### src/rtl/tff_cnt_ctrl.sv
// Toggle-vector controller for a WIDTH-bit T flip-flop bank: modulo-MODULUS up/down count, load, hold.
// Optional bank self-check (chk_err) enabled by defining TFF_CTRL_CHECK_EN.
module tff_cnt_ctrl #(
    parameter int unsigned WIDTH   = 4,
    parameter int unsigned MODULUS = 10
) (
    input  logic             clk,
    input  logic             rst,
    input  logic             start,
    input  logic             stop,
    input  logic             en,
    input  logic             up,
    input  logic             load,
    input  logic [WIDTH-1:0] load_val,
    input  logic [WIDTH-1:0] q_in,
    output logic [WIDTH-1:0] t,
    output logic             running,
    output logic             tc,
`ifdef TFF_CTRL_CHECK_EN
    output logic             chk_err,
`endif
    output logic [7:0]       wrap_cnt
);

    localparam int unsigned    CW    = WIDTH + 1;
    localparam logic [CW-1:0]  MOD_X = CW'(MODULUS);
    localparam logic [WIDTH-1:0] TOP = WIDTH'(MODULUS - 1);

    typedef enum logic [1:0] {
        S_IDLE = 2'd0,
        S_RUN  = 2'd1,
        S_LOAD = 2'd2
    } state_t;

    state_t           r_state, w_state_nxt;
    state_t           r_ret, w_ret_nxt;
    logic [WIDTH-1:0] r_load, w_load_nxt, w_load_sat;
    logic [WIDTH-1:0] w_inc, w_dec;
    logic             w_wrap, w_illegal;
    logic             r_running, r_tc;
    logic [7:0]       r_wrap_cnt;

    // Increment/decrement toggle vectors via ripple AND of lower bits
    always_comb begin
        logic carry_u;
        logic carry_d;
        carry_u = 1'b1;
        carry_d = 1'b1;
        w_inc   = '0;
        w_dec   = '0;
        for (int i = 0; i < int'(WIDTH); i++) begin
            w_inc[i] = carry_u;
            w_dec[i] = carry_d;
            carry_u  = carry_u & q_in[i];
            carry_d  = carry_d & ~q_in[i];
        end
    end

    assign w_illegal  = {1'b0, q_in} >= MOD_X;
    assign w_load_sat = ({1'b0, load_val} >= MOD_X) ? TOP : load_val;

    always_ff @(posedge clk or negedge rst) begin
        if (!rst) begin
            r_state <= S_IDLE;
            r_ret   <= S_IDLE;
            r_load  <= '0;
        end else begin
            r_state <= w_state_nxt;
            r_ret   <= w_ret_nxt;
            r_load  <= w_load_nxt;
        end
    end

    always_comb begin
        w_state_nxt = r_state;
        w_ret_nxt   = r_ret;
        w_load_nxt  = r_load;
        w_wrap      = 1'b0;
        t           = '0;
        case (r_state)
            S_IDLE: begin
                if (load) begin
                    w_state_nxt = S_LOAD;
                    w_ret_nxt   = S_IDLE;
                    w_load_nxt  = w_load_sat;
                end else if (stop) begin
                    w_state_nxt = S_IDLE;
                end else if (start) begin
                    w_state_nxt = S_RUN;
                end
            end
            S_RUN: begin
                if (load) begin
                    w_state_nxt = S_LOAD;
                    w_ret_nxt   = S_RUN;
                    w_load_nxt  = w_load_sat;
                end else if (stop) begin
                    w_state_nxt = S_IDLE;
                end else if (en) begin
                    // Out-of-range bank state is forced back to zero without counting a wrap
                    if (w_illegal) begin
                        t = q_in;
                    end else if (up) begin
                        if (q_in == TOP) begin
                            t      = q_in;
                            w_wrap = 1'b1;
                        end else begin
                            t = w_inc;
                        end
                    end else begin
                        if (q_in == '0) begin
                            t      = TOP;
                            w_wrap = 1'b1;
                        end else begin
                            t = w_dec;
                        end
                    end
                end
            end
            S_LOAD: begin
                t           = q_in ^ r_load;
                w_state_nxt = r_ret;
            end
            default: begin
                w_state_nxt = S_IDLE;
            end
        endcase
    end

    always_ff @(posedge clk or negedge rst) begin
        if (!rst) begin
            r_running  <= 1'b0;
            r_tc       <= 1'b0;
            r_wrap_cnt <= '0;
        end else begin
            r_running <= (w_state_nxt == S_RUN) || (w_state_nxt == S_LOAD);
            r_tc      <= w_wrap;
            if (w_wrap && (r_wrap_cnt != 8'hFF)) begin
                r_wrap_cnt <= r_wrap_cnt + 8'd1;
            end
        end
    end

    assign running  = r_running;
    assign tc       = r_tc;
    assign wrap_cnt = r_wrap_cnt;

`ifdef TFF_CTRL_CHECK_EN
    logic [WIDTH-1:0] r_exp_q;
    logic             r_arm;
    logic             r_chk_err;

    // Bank must equal last cycle's q_in ^ t; first edge after reset only primes exp_q
    always_ff @(posedge clk or negedge rst) begin
        if (!rst) begin
            r_exp_q   <= '0;
            r_arm     <= 1'b0;
            r_chk_err <= 1'b0;
        end else begin
            r_exp_q <= q_in ^ t;
            r_arm   <= 1'b1;
            if (r_arm && (q_in != r_exp_q)) begin
                r_chk_err <= 1'b1;
            end
        end
    end

    assign chk_err = r_chk_err;
`endif

endmodule

### config.mk
export PLATFORM = ihp-sg13g2
export DESIGN_NAME = tff_cnt_ctrl
export DESIGN_NICKNAME = d
export VERILOG_FILES = /design/src/rtl/tff_cnt_ctrl.sv
export SDC_FILE = /design/constraint.sdc
export NUM_CORES = 1
export LEC_CHECK = 0
export BUFFER_PORTS_ARGS = -buffer_cell sg13g2_buf_4
export CELL_PAD_IN_SITES_DETAIL_PLACEMENT = 2
export CELL_PAD_IN_SITES_GLOBAL_PLACEMENT = 2
export CORE_MARGIN = 25
export CORE_UTILIZATION = 34
export CTS_CLUSTER_SIZE = 4
export DETAILED_ROUTE_END_ITERATION = 7
export GPL_TIMING_DRIVEN = 0
export PLACE_DENSITY = 0.9
export SLEW_MARGIN = 20
export SYNTH_ARGS = -nofsm -noshare
export SYNTH_HDL_FRONTEND = slang
export SYNTH_SLANG_ARGS = --single-unit
### constraint.sdc
create_clock -name clk -period 1.25 [get_ports clk]
set_input_delay 0.0625 -clock clk [delete_from_list [all_inputs] [get_ports clk]]
set_output_delay 0.0625 -clock clk [all_outputs]
set_load 0.01 [all_outputs]
==> results of run 1 <==
-- cell families (layout without fill, tap and decap cells) --
logic type,count (synthesis),after routing
simple gates,41,41
flops,17,17
xor+xnor,6,6
mux,8,8
compound gates,23,23
buf+inv,10,49
-- sequential cells by signal (all words and copies together), names as in the netlist --
register	count
tc	1
wrap_cnt	8
r_ret	1
running	1
r_state	2
r_load	4
-- metrics by stage --
step	area, um^2	hold slack (ns)	worst slack, ns	instances
global route	2280	0.0374	0.0613	144
finish	2280	0.0490	0.166	144
detailed placement	2190	0.248	0.173	136
global placement	2160	0.243	0.214	132
CTS	2280	0.0432	0.149	144
floorplan	1770	0.160	0.278	105
-- layout make-up --
class,count,area share
Multi-Input combinational cell,78,0.375
Sequential cell,17,0.365
Timing Repair Buffer,31,0.184
Clock buffer,5,0.0318
Buffer,3,0.0199
Inverter,7,0.0167
Clock inverter,3,0.00715
-- worst max-delay path: stages, from the launching register on --
cell and delay, ns:
dfrbpq_1 0.22, nand3b_1 0.11, or3_1 0.15, buf_4 0.09, a21oi_1 0.08, a21o_1 0.09
buf_4 0.10
-- power by group through the flow --
stage / logic, mW / clock network, mW / registers [mW]
floorplan: 0.0652 / 0 / 0.784
global placement: 0.132 / 0 / 0.785
detailed placement: 0.141 / 0 / 0.786
CTS: 0.142 / 0.300 / 0.778
global route: 0.153 / 0.331 / 0.779
finish: 0.139 / 0.291 / 0.778
-- cells in the final DEF (no fill, tap or decap) --
master,synthesis,routed
nand2b_1,5,5
nor3_1,6,6
nand3b_1,1,1
nor2_1,6,6
buf_8,1,1
nor4_2,1,1
inv_1,7,10
nor4_1,4,4
xor2_1,6,6
and2_1,1,1
a21o_1,5,5
nor2_2,1,1
buf_1,1,5
nor2b_1,2,2
o21ai_1,11,11
a21oi_1,3,3
buf_4,1,33
and3_1,1,1
a22oi_1,3,3
dfrbpq_1,17,17
nand2_1,9,9
a221oi_1,1,1
mux2_1,8,8
or3_1,1,1
nand2b_2,1,1
nand4_1,2,2
-- per-layer routing --
| layer | vias up | wire length (um) | share of wire | global-route usage |
|---|---|---|---|---|
| Metal1 | 460 | - | - | - |
| Metal2 | 370 | 2390 | 0.59 | 0.108 |
| Metal3 | 8 | 1650 | 0.41 | 0.0581 |
| Metal4 | 0 | 22 | 0.0054 | 0 |
| Metal5 | - | 0 | 0 | 0 |
-- worst min-delay path by stage --
stage	from	to	slack (ns)	cells after the start
CTS	load_val[1]	r_load[1]	0.04	3
global route	rst	wrap_cnt[7]	0.04	1
global placement	load_val[1]	r_load[1]	0.24	3
finish	load_val[1]	r_load[1]	0.05	3
floorplan	rst	r_load[0]	0.16	0
detailed placement	rst	wrap_cnt[7]	0.25	1
==> qor.csv, run 1 <==
stage;metric;value;unit
detailed_routing;routed_via_density;5.82;
global_route;track_usage;0.0401;
clock_network;tritoncts;built;
placement;dp_hpwl;3420;um
power;internal-power;0.995;mW
final_layout;seq_area;833;um^2
synthesis;synth_comb_area_leader;simple AND/OR/NAND/NOR gates;
sta;hold_viol;0;
detailed_routing;drt_iter0_drc;47;
power;p_sw_frac;0.176;
worst_setup_path;start_kind;flip-flop;
run;max_cap_viol_count;0;
placement;gp_congestion;0.482;
clock_network;post-cts-setup-buffer-count;0;
sta;max_freq;0.922;GHz
global_route;grt_max_degree;9;
synthesis;syn_avg_cell_area;16.9;um^2
sta;fin_crit;1.08;ns
clock_network;numCtsBuffers;5;
final_layout;syn2layout_area_growth;28.8;%
die;chipHeight;122;um
synthesis;yosys_warnings;1;
synthesis;yosys.area.top_type;dfrbpq_1;
worst_setup_path;reg2reg_setup_slack;0.18;ns
final_layout;drive_gt1_frac;0.257;
detailed_routing;first_pass_iters;4;
run_status;status;completed;
sta;setup_viol;0;
synthesis;synth_commonest_cells;17 x dfrbpq_1, 11 x o21ai_1, 9 x nand2_1, 8 x mux2_1, 7 x inv_1;
worst_hold_path;hold_class;in2reg;
detailed_routing;wl;4060;um
synthesis;synthMuxAreaShare;0.0819;
final_layout;multi_input_area;856;um^2
power;max-vdd-ir-drop;0.00362;V
sta;period_share;0.867;
sta;tightestPinTransition;0.250;ns
final_layout;diodes;0;
worst_setup_path;critPathCaptureType;output pin;
detailed_routing;wire_per_inst;28.2;um
synthesis;synthSimpleGateAreaFrac;0.218;
clock_network;cts.sinks;17;
synthesis;synth_xor_xnor_area_share;0.0491;
power;comb_power_share;0.115;
sta;tns;0;ns
die;io_pins;29;
power;switchingPower;0.212;mW
power;p_seq_frac;0.644;
power;p_leak;169;nW
worst_setup_path;rr_worst_depth;5;
synthesis;synth_compound_area_frac;0.134;
synthesis;synth_ff_type;dfrbpq_1;
sta;drv_fanout;0;
power;clkPwrFrac;0.241;
synthesis;synth_area_leaders;dfrbpq_1 47%, mux2_1 8.2%, o21ai_1 5.6%;
clock_network;cts_max_path_buffers;2;
sta;relSlewSlack;0.900;
final_layout;final_nets;158;
worst_setup_path;cp_data_arrival_time;1.02;ns
worst_setup_path;crit_end;t[2];
detailed_routing;drcViolationCount;0;
clock_network;cts_root_buf;buf_4;
synthesis;synth_top_area_share;0.470;
final_layout;nFillCells;326;
die;coreArea;4870;um^2
worst_setup_path;crit_start;r_state[0];
clock_network;h-tree-depth;2;
die;start_util;0.364;
worst_setup_path;crit_required;1.19;ns
synthesis;yosysMostFrequentCell;dfrbpq_1;
global_route;grt_pass1_wl;6270;um
clock_network;clk_latency;0.19;ns
die;die_w;122;um
global_route;grt_pass1_vias;929;
synthesis;yosysSeqAreaShare;0.470;
clock_network;cts_hold_buf;0;
worst_setup_path;path_class;reg2out;
synthesis;synth_fp_nets;120;
placement;port_buffers;27;
sta;fin_skew;0.00753;ns
clock_network;clkTransAtPathRegs;0.04;ns
synthesis;synthCells;105;
power;power;1.21;mW
synthesis;synth.distinct_cells;26;
final_layout;utilization;0.469;
worst_setup_path;timing.rr.end;wrap_cnt[5];
detailed_routing;antenna_left;0;
die;nWellTaps;0;
worst_setup_path;reg2reg_from;r_state[0];
power;power.density;529;nW/um^2
detailed_routing;via_count;838;
worst_setup_path;worstPathMaxFanout;6;
sta;slew_viol_final;0;
die;die_area;14900;um^2
global_route;grt_antenna_before_repair;0;
die;num_rows;18;
synthesis;ys_ff_latch;17;
sta;rsz0062_at_grt;false;
global_route;overflow;0;
clock_network;cts_resized;0;
synthesis;synth_area;1770;um^2
Power figures use the tool's default switching activity.
==> run 2, diff against run 1 <==
--- a/config.mk
+++ b/config.mk
@@ -14,6 +14,7 @@
 export DETAILED_ROUTE_END_ITERATION = 7
 export GPL_TIMING_DRIVEN = 0
 export PLACE_DENSITY = 0.9
+export RECOVER_POWER = 100
 export SLEW_MARGIN = 20
 export SYNTH_ARGS = -nofsm -noshare
 export SYNTH_HDL_FRONTEND = slang
==> run 2 against run 1 <==
Net effect:
- maximum frequency is 1.2% lower
- sequential share of layout area is 1.0 points higher
- count of clock-buffer cells in the layout stayed put
==> qor.csv, run 2 (same netlist as run 1, synthesis figures left out) <==
stage;metric;value;unit;change
run_status;status;completed;;
sta;rsz0062_at_grt;false;;
final_layout;syn2layout_area_growth;25.2;%;
global_route;grt_pass1_vias;929;;unchanged
final_layout;largest_reg_flops;8;;unchanged
detailed_routing;wl_metal4;21;um;-4.5%
detailed_routing;drcViolationCount;0;;unchanged
final_layout;postLayoutCellArea;2220;um^2;-2.8%
sta;fin_skew;0.00690;ns;-0.000629 ns
final_layout;final_common_cell;buf_4;;
clock_network;cts.sinks;17;;unchanged
global_route;track_usage;0.0401;;unchanged
detailed_routing;antenna_left;0;;unchanged
placement;port_buffers;27;;unchanged
worst_setup_path;crit_required;1.19;ns;about the same
sta;worst_slack;0.153;ns;-0.0134 ns
die;chipHeight;122;um;unchanged
detailed_routing;highest_layer;Metal4;;
die;io_pins;29;;unchanged
sta;setup_viol;0;;unchanged
power;power.density;540;nW/um^2;+2.1%
die;num_rows;18;;unchanged
detailed_routing;drt_iter0_drc;43;;-8.5%
worst_hold_path;hold_class;in2reg;;
worst_setup_path;cp_data_arrival_time;1.03;ns;about the same
clock_network;cts_max_path_buffers;2;;unchanged
placement;dp_slack;0.173;ns;unchanged
global_route;grt_max_degree;9;;unchanged
final_layout;mostFrequentLayoutCells;18 x buf_4, 17 x dfrbpq_1, 13 x buf_1, 11 x o21ai_1, 10 x inv_1;;
clock_network;numCtsBuffers;5;;unchanged
sta;period_share;0.878;;+0.0107
detailed_routing;first_pass_iters;4;;unchanged
final_layout;final_cells;144;;unchanged
final_layout;nFillCells;327;;+0.31%
placement;dp_hpwl;3420;um;unchanged
final_layout;utilization;0.456;;-0.0131
global_route;grt_antenna_before_repair;0;;unchanged
clock_network;h-tree-depth;2;;unchanged
die;die_w;122;um;unchanged
clock_network;post-cts-setup-buffer-count;0;;unchanged
die;coreArea;4870;um^2;unchanged
sta;hold-worst-slack;0.0493;ns;+0.000242 ns
sta;hold_viol;0;;unchanged
clock_network;cts_resized;0;;unchanged
global_route;overflow;0;;unchanged
sta;slew_viol_final;0;;unchanged
final_layout;diodes;0;;unchanged
sta;tns;0;ns;unchanged
detailed_routing;via_count;832;;-0.72%
sta;drv_fanout;0;;unchanged
placement;placed_cells;136;;unchanged
detailed_routing;wl;4080;um;+0.62%
detailed_routing;routed_via_density;5.78;;-0.72%
worst_setup_path;critPathCaptureType;output pin;;
die;nWellTaps;0;;unchanged
detailed_routing;wire_per_inst;28.3;um;+0.62%
detailed_routing;metal2Wirelength;2420;um;+1.4%
die;start_util;0.364;;unchanged
die;die_area;14900;um^2;unchanged
sta;relSlewSlack;0.900;;about the same
worst_setup_path;start_kind;flip-flop;;
worst_setup_path;path_class;reg2out;;
final_layout;drive_gt1_frac;0.146;;-0.111
run;max_cap_viol_count;0;;unchanged
placement;gp_congestion;0.482;;unchanged
detailed_routing;wl_metal3;1640;um;-0.36%
sta;fin_crit;1.10;ns;+0.0134 ns
global_route;grt_pass1_wl;6270;um;unchanged
clock_network;clkTransAtPathRegs;0.04;ns;about the same
clock_network;clk_latency;0.19;ns;about the same
final_layout;final_nets;158;;unchanged
sta;tightestPinTransition;0.250;ns;-0.000301 ns
clock_network;cts_root_buf;buf_4;;
power;power;1.20;mW;-0.77%
clock_network;tritoncts;built;;
power;max-vdd-ir-drop;0.00363;V;+0.44%
clock_network;cts_hold_buf;0;;unchanged
sta;max_freq;0.911;GHz;-1.2%
placement;placed_area;2190;um^2;unchanged
power;p_leak;171;nW;+0.81%
worst_setup_path;worstPathMaxFanout;6;;unchanged
run 2: cell count changes in the layout (fill, tap and decap cells not counted):
cell	change
dlygate4sd2_1	+5
nand2b_2	-1
buf_1	+8
buf_4	-15
dlygate4sd1_1	+2
nand2b_1	+1
run 2: where the power goes:
part	switching, mW	internal, mW
Clock	0.136	0.154
Sequential	0.0115	0.766
Combinational	0.0636	0.0672
run 2: final timing paths:
| check | end | cells past startpoint | from | slack, ns |
|---|---|---|---|---|
| setup / recovery | t[3] | 5 | r_state[0] | 0.15 |
| hold / removal | r_load[1] | 3 | load_val[1] | 0.05 |
| setup reg to reg | wrap_cnt[5] | 5 | r_state[0] | 0.18 |
| hold reg to reg | r_load[1] | 2 | r_load[1] | 0.29 |
| max in group asynchronous | r_state[1] | 2 | rst | 0.87 |
| min in group asynchronous | wrap_cnt[7] | 1 | rst | 0.09 |
run 2: area by class of cell:
class                           count  area, um^2  share of cell area
Multi-Input combinational cell     78         851               0.383
Buffer                              3        45.4              0.0204
Inverter                            7        38.1              0.0172
Timing Repair Buffer               31         363               0.164
Sequential cell                    17         833               0.375
Clock buffer                        5        72.6              0.0327
Clock inverter                      3        16.3             0.00736
run 2: per-layer routing:
layer   vias to the layer above  track usage
Metal5                        -            0
Metal4                        0            0
Metal3                        6       0.0581
Metal2                      365        0.108
Metal1                      461            -
run 2: worst max-delay path, cell delays in order, from the launching register on:
cell and delay, ns:
dfrbpq_1 0.22, nand3b_1 0.11, or3_1 0.15, buf_4 0.09, o21ai_1 0.10, dlygate4sd1_1 0.18
==> run 3, diff against run 2 <==
--- a/config.mk
+++ b/config.mk
@@ -13,8 +13,9 @@
 export CTS_CLUSTER_SIZE = 4
 export DETAILED_ROUTE_END_ITERATION = 7
 export GPL_TIMING_DRIVEN = 0
-export PLACE_DENSITY = 0.9
+export PLACE_DENSITY = 0.77
 export RECOVER_POWER = 100
+export SETUP_SLACK_MARGIN = 0.05
 export SLEW_MARGIN = 20
 export SYNTH_ARGS = -nofsm -noshare
 export SYNTH_HDL_FRONTEND = slang
==> constraint.sdc (replaced) <==
create_clock -name clk -period 1.25 [get_ports clk]
set_input_delay 0.25 -clock clk [delete_from_list [all_inputs] [get_ports clk]]
set_output_delay 0.25 -clock clk [all_outputs]
set_load 0.01 [all_outputs]
==> run 3 against run 2 <==
Net effect:
- largest power group unchanged
- critical endpoint is now t[0]
- flip-flop and latch count stayed put
- sequential power hardly changed
- wire length is 3.3% higher
- first-iteration DRC count is 30% higher
- sequential share of layout area is 0.94 points lower
- critical path type unchanged
==> qor.csv, run 3 (same netlist as run 1, synthesis figures left out) <==
stage;metric;value;unit;change
final_layout;final_common_cell;buf_4;;
die;io_pins;29;;unchanged
clock_network;cts_root_buf;buf_4;;
worst_setup_path;reg2reg_setup_slack;0.08;ns;-0.10 ns
clock_network;clkTransAtPathRegs;0.04;ns;about the same
worst_setup_path;crit_required;1.00;ns;-0.19 ns
clock_network;tritoncts;built;;
worst_setup_path;start_kind;flip-flop;;
worst_setup_path;crit_top_cell;buf_4;;
worst_hold_path;hold_class;in2reg;;
worst_setup_path;timing.rr.end;wrap_cnt[6];;
die;start_util;0.364;;unchanged
sta;hold_viol;0;;unchanged
clock_network;cts_max_path_buffers;2;;unchanged
global_route;grt_pass1_vias;974;;+4.8%
sta;slew_viol_final;0;;unchanged
worst_setup_path;slowest_delay;0.19;ns;-0.03 ns
detailed_routing;routed_via_density;5.75;;-0.48%
detailed_routing;via_count;874;;+5.0%
power;power.density;529;nW/um^2;-1.9%
detailed_routing;first_pass_iters;4;;unchanged
sta;fin_crit;1.24;ns;+0.142 ns
power;p_leak;167;nW;-2.3%
worst_setup_path;crit_start;r_state[1];;
die;nWellTaps;0;;unchanged
clock_network;h-tree-depth;2;;unchanged
placement;placed_cells;136;;unchanged
sta;setup_viol;0;;unchanged
die;chipHeight;122;um;unchanged
worst_setup_path;cp_cell_sequence;nand3b_1, or3_1, buf_4, o21ai_1, buf_4;;
sta;relSlewSlack;0.901;;about the same
global_route;overflow;0;;unchanged
run;max_cap_viol_count;0;;unchanged
final_layout;final_cells;152;;+5.6%
clock_network;cts.sinks;17;;unchanged
detailed_routing;wl;4220;um;+3.3%
placement;port_buffers;27;;unchanged
detailed_routing;drcViolationCount;0;;unchanged
die;die_area;14900;um^2;unchanged
clock_network;cts_hold_buf;0;;unchanged
global_route;track_usage;0.0425;;+0.00238
detailed_routing;drt_iter0_drc;56;;+30%
global_route;grt_antenna_before_repair;0;;unchanged
final_layout;nFillCells;329;;+0.61%
final_layout;syn2layout_area_growth;29.0;%;
run_status;status;completed;;
global_route;grt_max_degree;9;;unchanged
die;coreArea;4870;um^2;unchanged
worst_setup_path;path_class;reg2out;;
final_layout;diodes;0;;unchanged
worst_hold_path;min_to;r_load[1];;
detailed_routing;wire_per_inst;27.7;um;-2.2%
final_layout;drive_gt1_frac;0.204;;+0.0581
placement;gp_congestion;0.481;;-0.15%
worst_setup_path;cp_data_arrival_time;0.99;ns;-0.04 ns
final_layout;mostFrequentLayoutCells;22 x buf_4, 20 x buf_1, 15 x dfrbpq_1, 11 x o21ai_1, 10 x inv_1;;
die;die_w;122;um;unchanged
power;power;1.21;mW;+1.0%
sta;drv_fanout;0;;unchanged
die;num_rows;18;;unchanged
clock_network;numCtsBuffers;5;;unchanged
clock_network;clk_latency;0.19;ns;about the same
worst_setup_path;slowest_stage;dfrbpq_2;;
detailed_routing;antenna_left;0;;unchanged
sta;period_share;0.991;;+0.113
final_layout;largest_reg_flops;8;;unchanged
worst_setup_path;reg2reg_from;r_state[1];;
global_route;grt_pass1_wl;6590;um;+5.1%
sta;fin_skew;0.00419;ns;-0.00272 ns
worst_setup_path;worstPathMaxFanout;6;;unchanged
sta;tightestPinTransition;0.248;ns;-0.00169 ns
worst_hold_path;worst_hold_path.num_cells;3;;unchanged
worst_hold_path;hp-start;load_val[1];;
worst_setup_path;critPathCaptureType;output pin;;
placement;dp_hpwl;3410;um;-0.43%
final_layout;final_nets;166;;+5.1%
power;max-vdd-ir-drop;0.00236;V;-35%
sta;rsz0062_at_grt;true;;
sta;hold-worst-slack;0.240;ns;+0.191 ns
sta;max_freq;0.807;GHz;-11%
worst_setup_path;rr_worst_depth;7;;+2
[run 3: worst max path at each step]
stage	end	slack, ns	cells after the start
final	t[0]	0.01	5
after global routing	t[0]	-0.06	5
after CTS	t[0]	0.01	5
after detailed placement	wrap_cnt[5]	-0.05	6
after global placement	wrap_cnt[5]	0.07	6
after floorplan	wrap_cnt[5]	0.23	5
[run 3: repair_timing]
action,4_1_cts,5_1_grt
pin swaps,2,3
resized for setup,4,3
setup buffers,7,2
cloned,0,0
setup endpoints to repair,4,10
[run 3: cell type report]
cell class | instances | area [um^2] | share of cell area
clock buffer | 5 | 72.6 | 0.0317
clock inverter | 3 | 16.3 | 0.00714
sequential | 17 | 836 | 0.366
timing repair buffer | 39 | 417 | 0.183
multi-input combinational | 78 | 860 | 0.376
buffer | 3 | 45.4 | 0.0198
inverter | 7 | 38.1 | 0.0167
[run 3: where the power goes]
part | total (mW) | internal, mW | switching, mW
registers | 0.778 | 0.767 | 0.0103
clock network | 0.291 | 0.154 | 0.137
logic | 0.142 | 0.0749 | 0.0671
[run 3: critical path, delay by kind of cell (launching register included)]
| family | cells | cell delay, ns |
|---|---|---|
| flip-flops | 1 | 0.19 |
| buffers and inverters | 2 | 0.23 |
| AO/OA/AOI/OAI | 1 | 0.13 |
| AND/OR/NAND/NOR | 2 | 0.25 |
[run 3: stage by stage]
step / utilization / TNS [ns] / instance area (um^2) / worst slack [ns]
2_1_floorplan: - / 0 / 1770 / 0.226
3_3_place_gp: 0.445 / 0 / 2160 / 0.0714
3_5_place_dp: 0.451 / -0.0506 / 2190 / -0.0506
4_1_cts: 0.482 / 0 / 2340 / 0.0123
5_1_grt: 0.470 / -0.195 / 2290 / -0.0575
6_report: 0.470 / 0 / 2290 / 0.0109
[run 3: metal layers]
layer   vias to the layer above  routed length (um)  global-route usage
Metal1                      474                   -                   -
Metal2                      400                2540               0.113
Metal4                        0                   0                   0
Metal3                        0                1670              0.0633
Metal5                        -                   0                   0
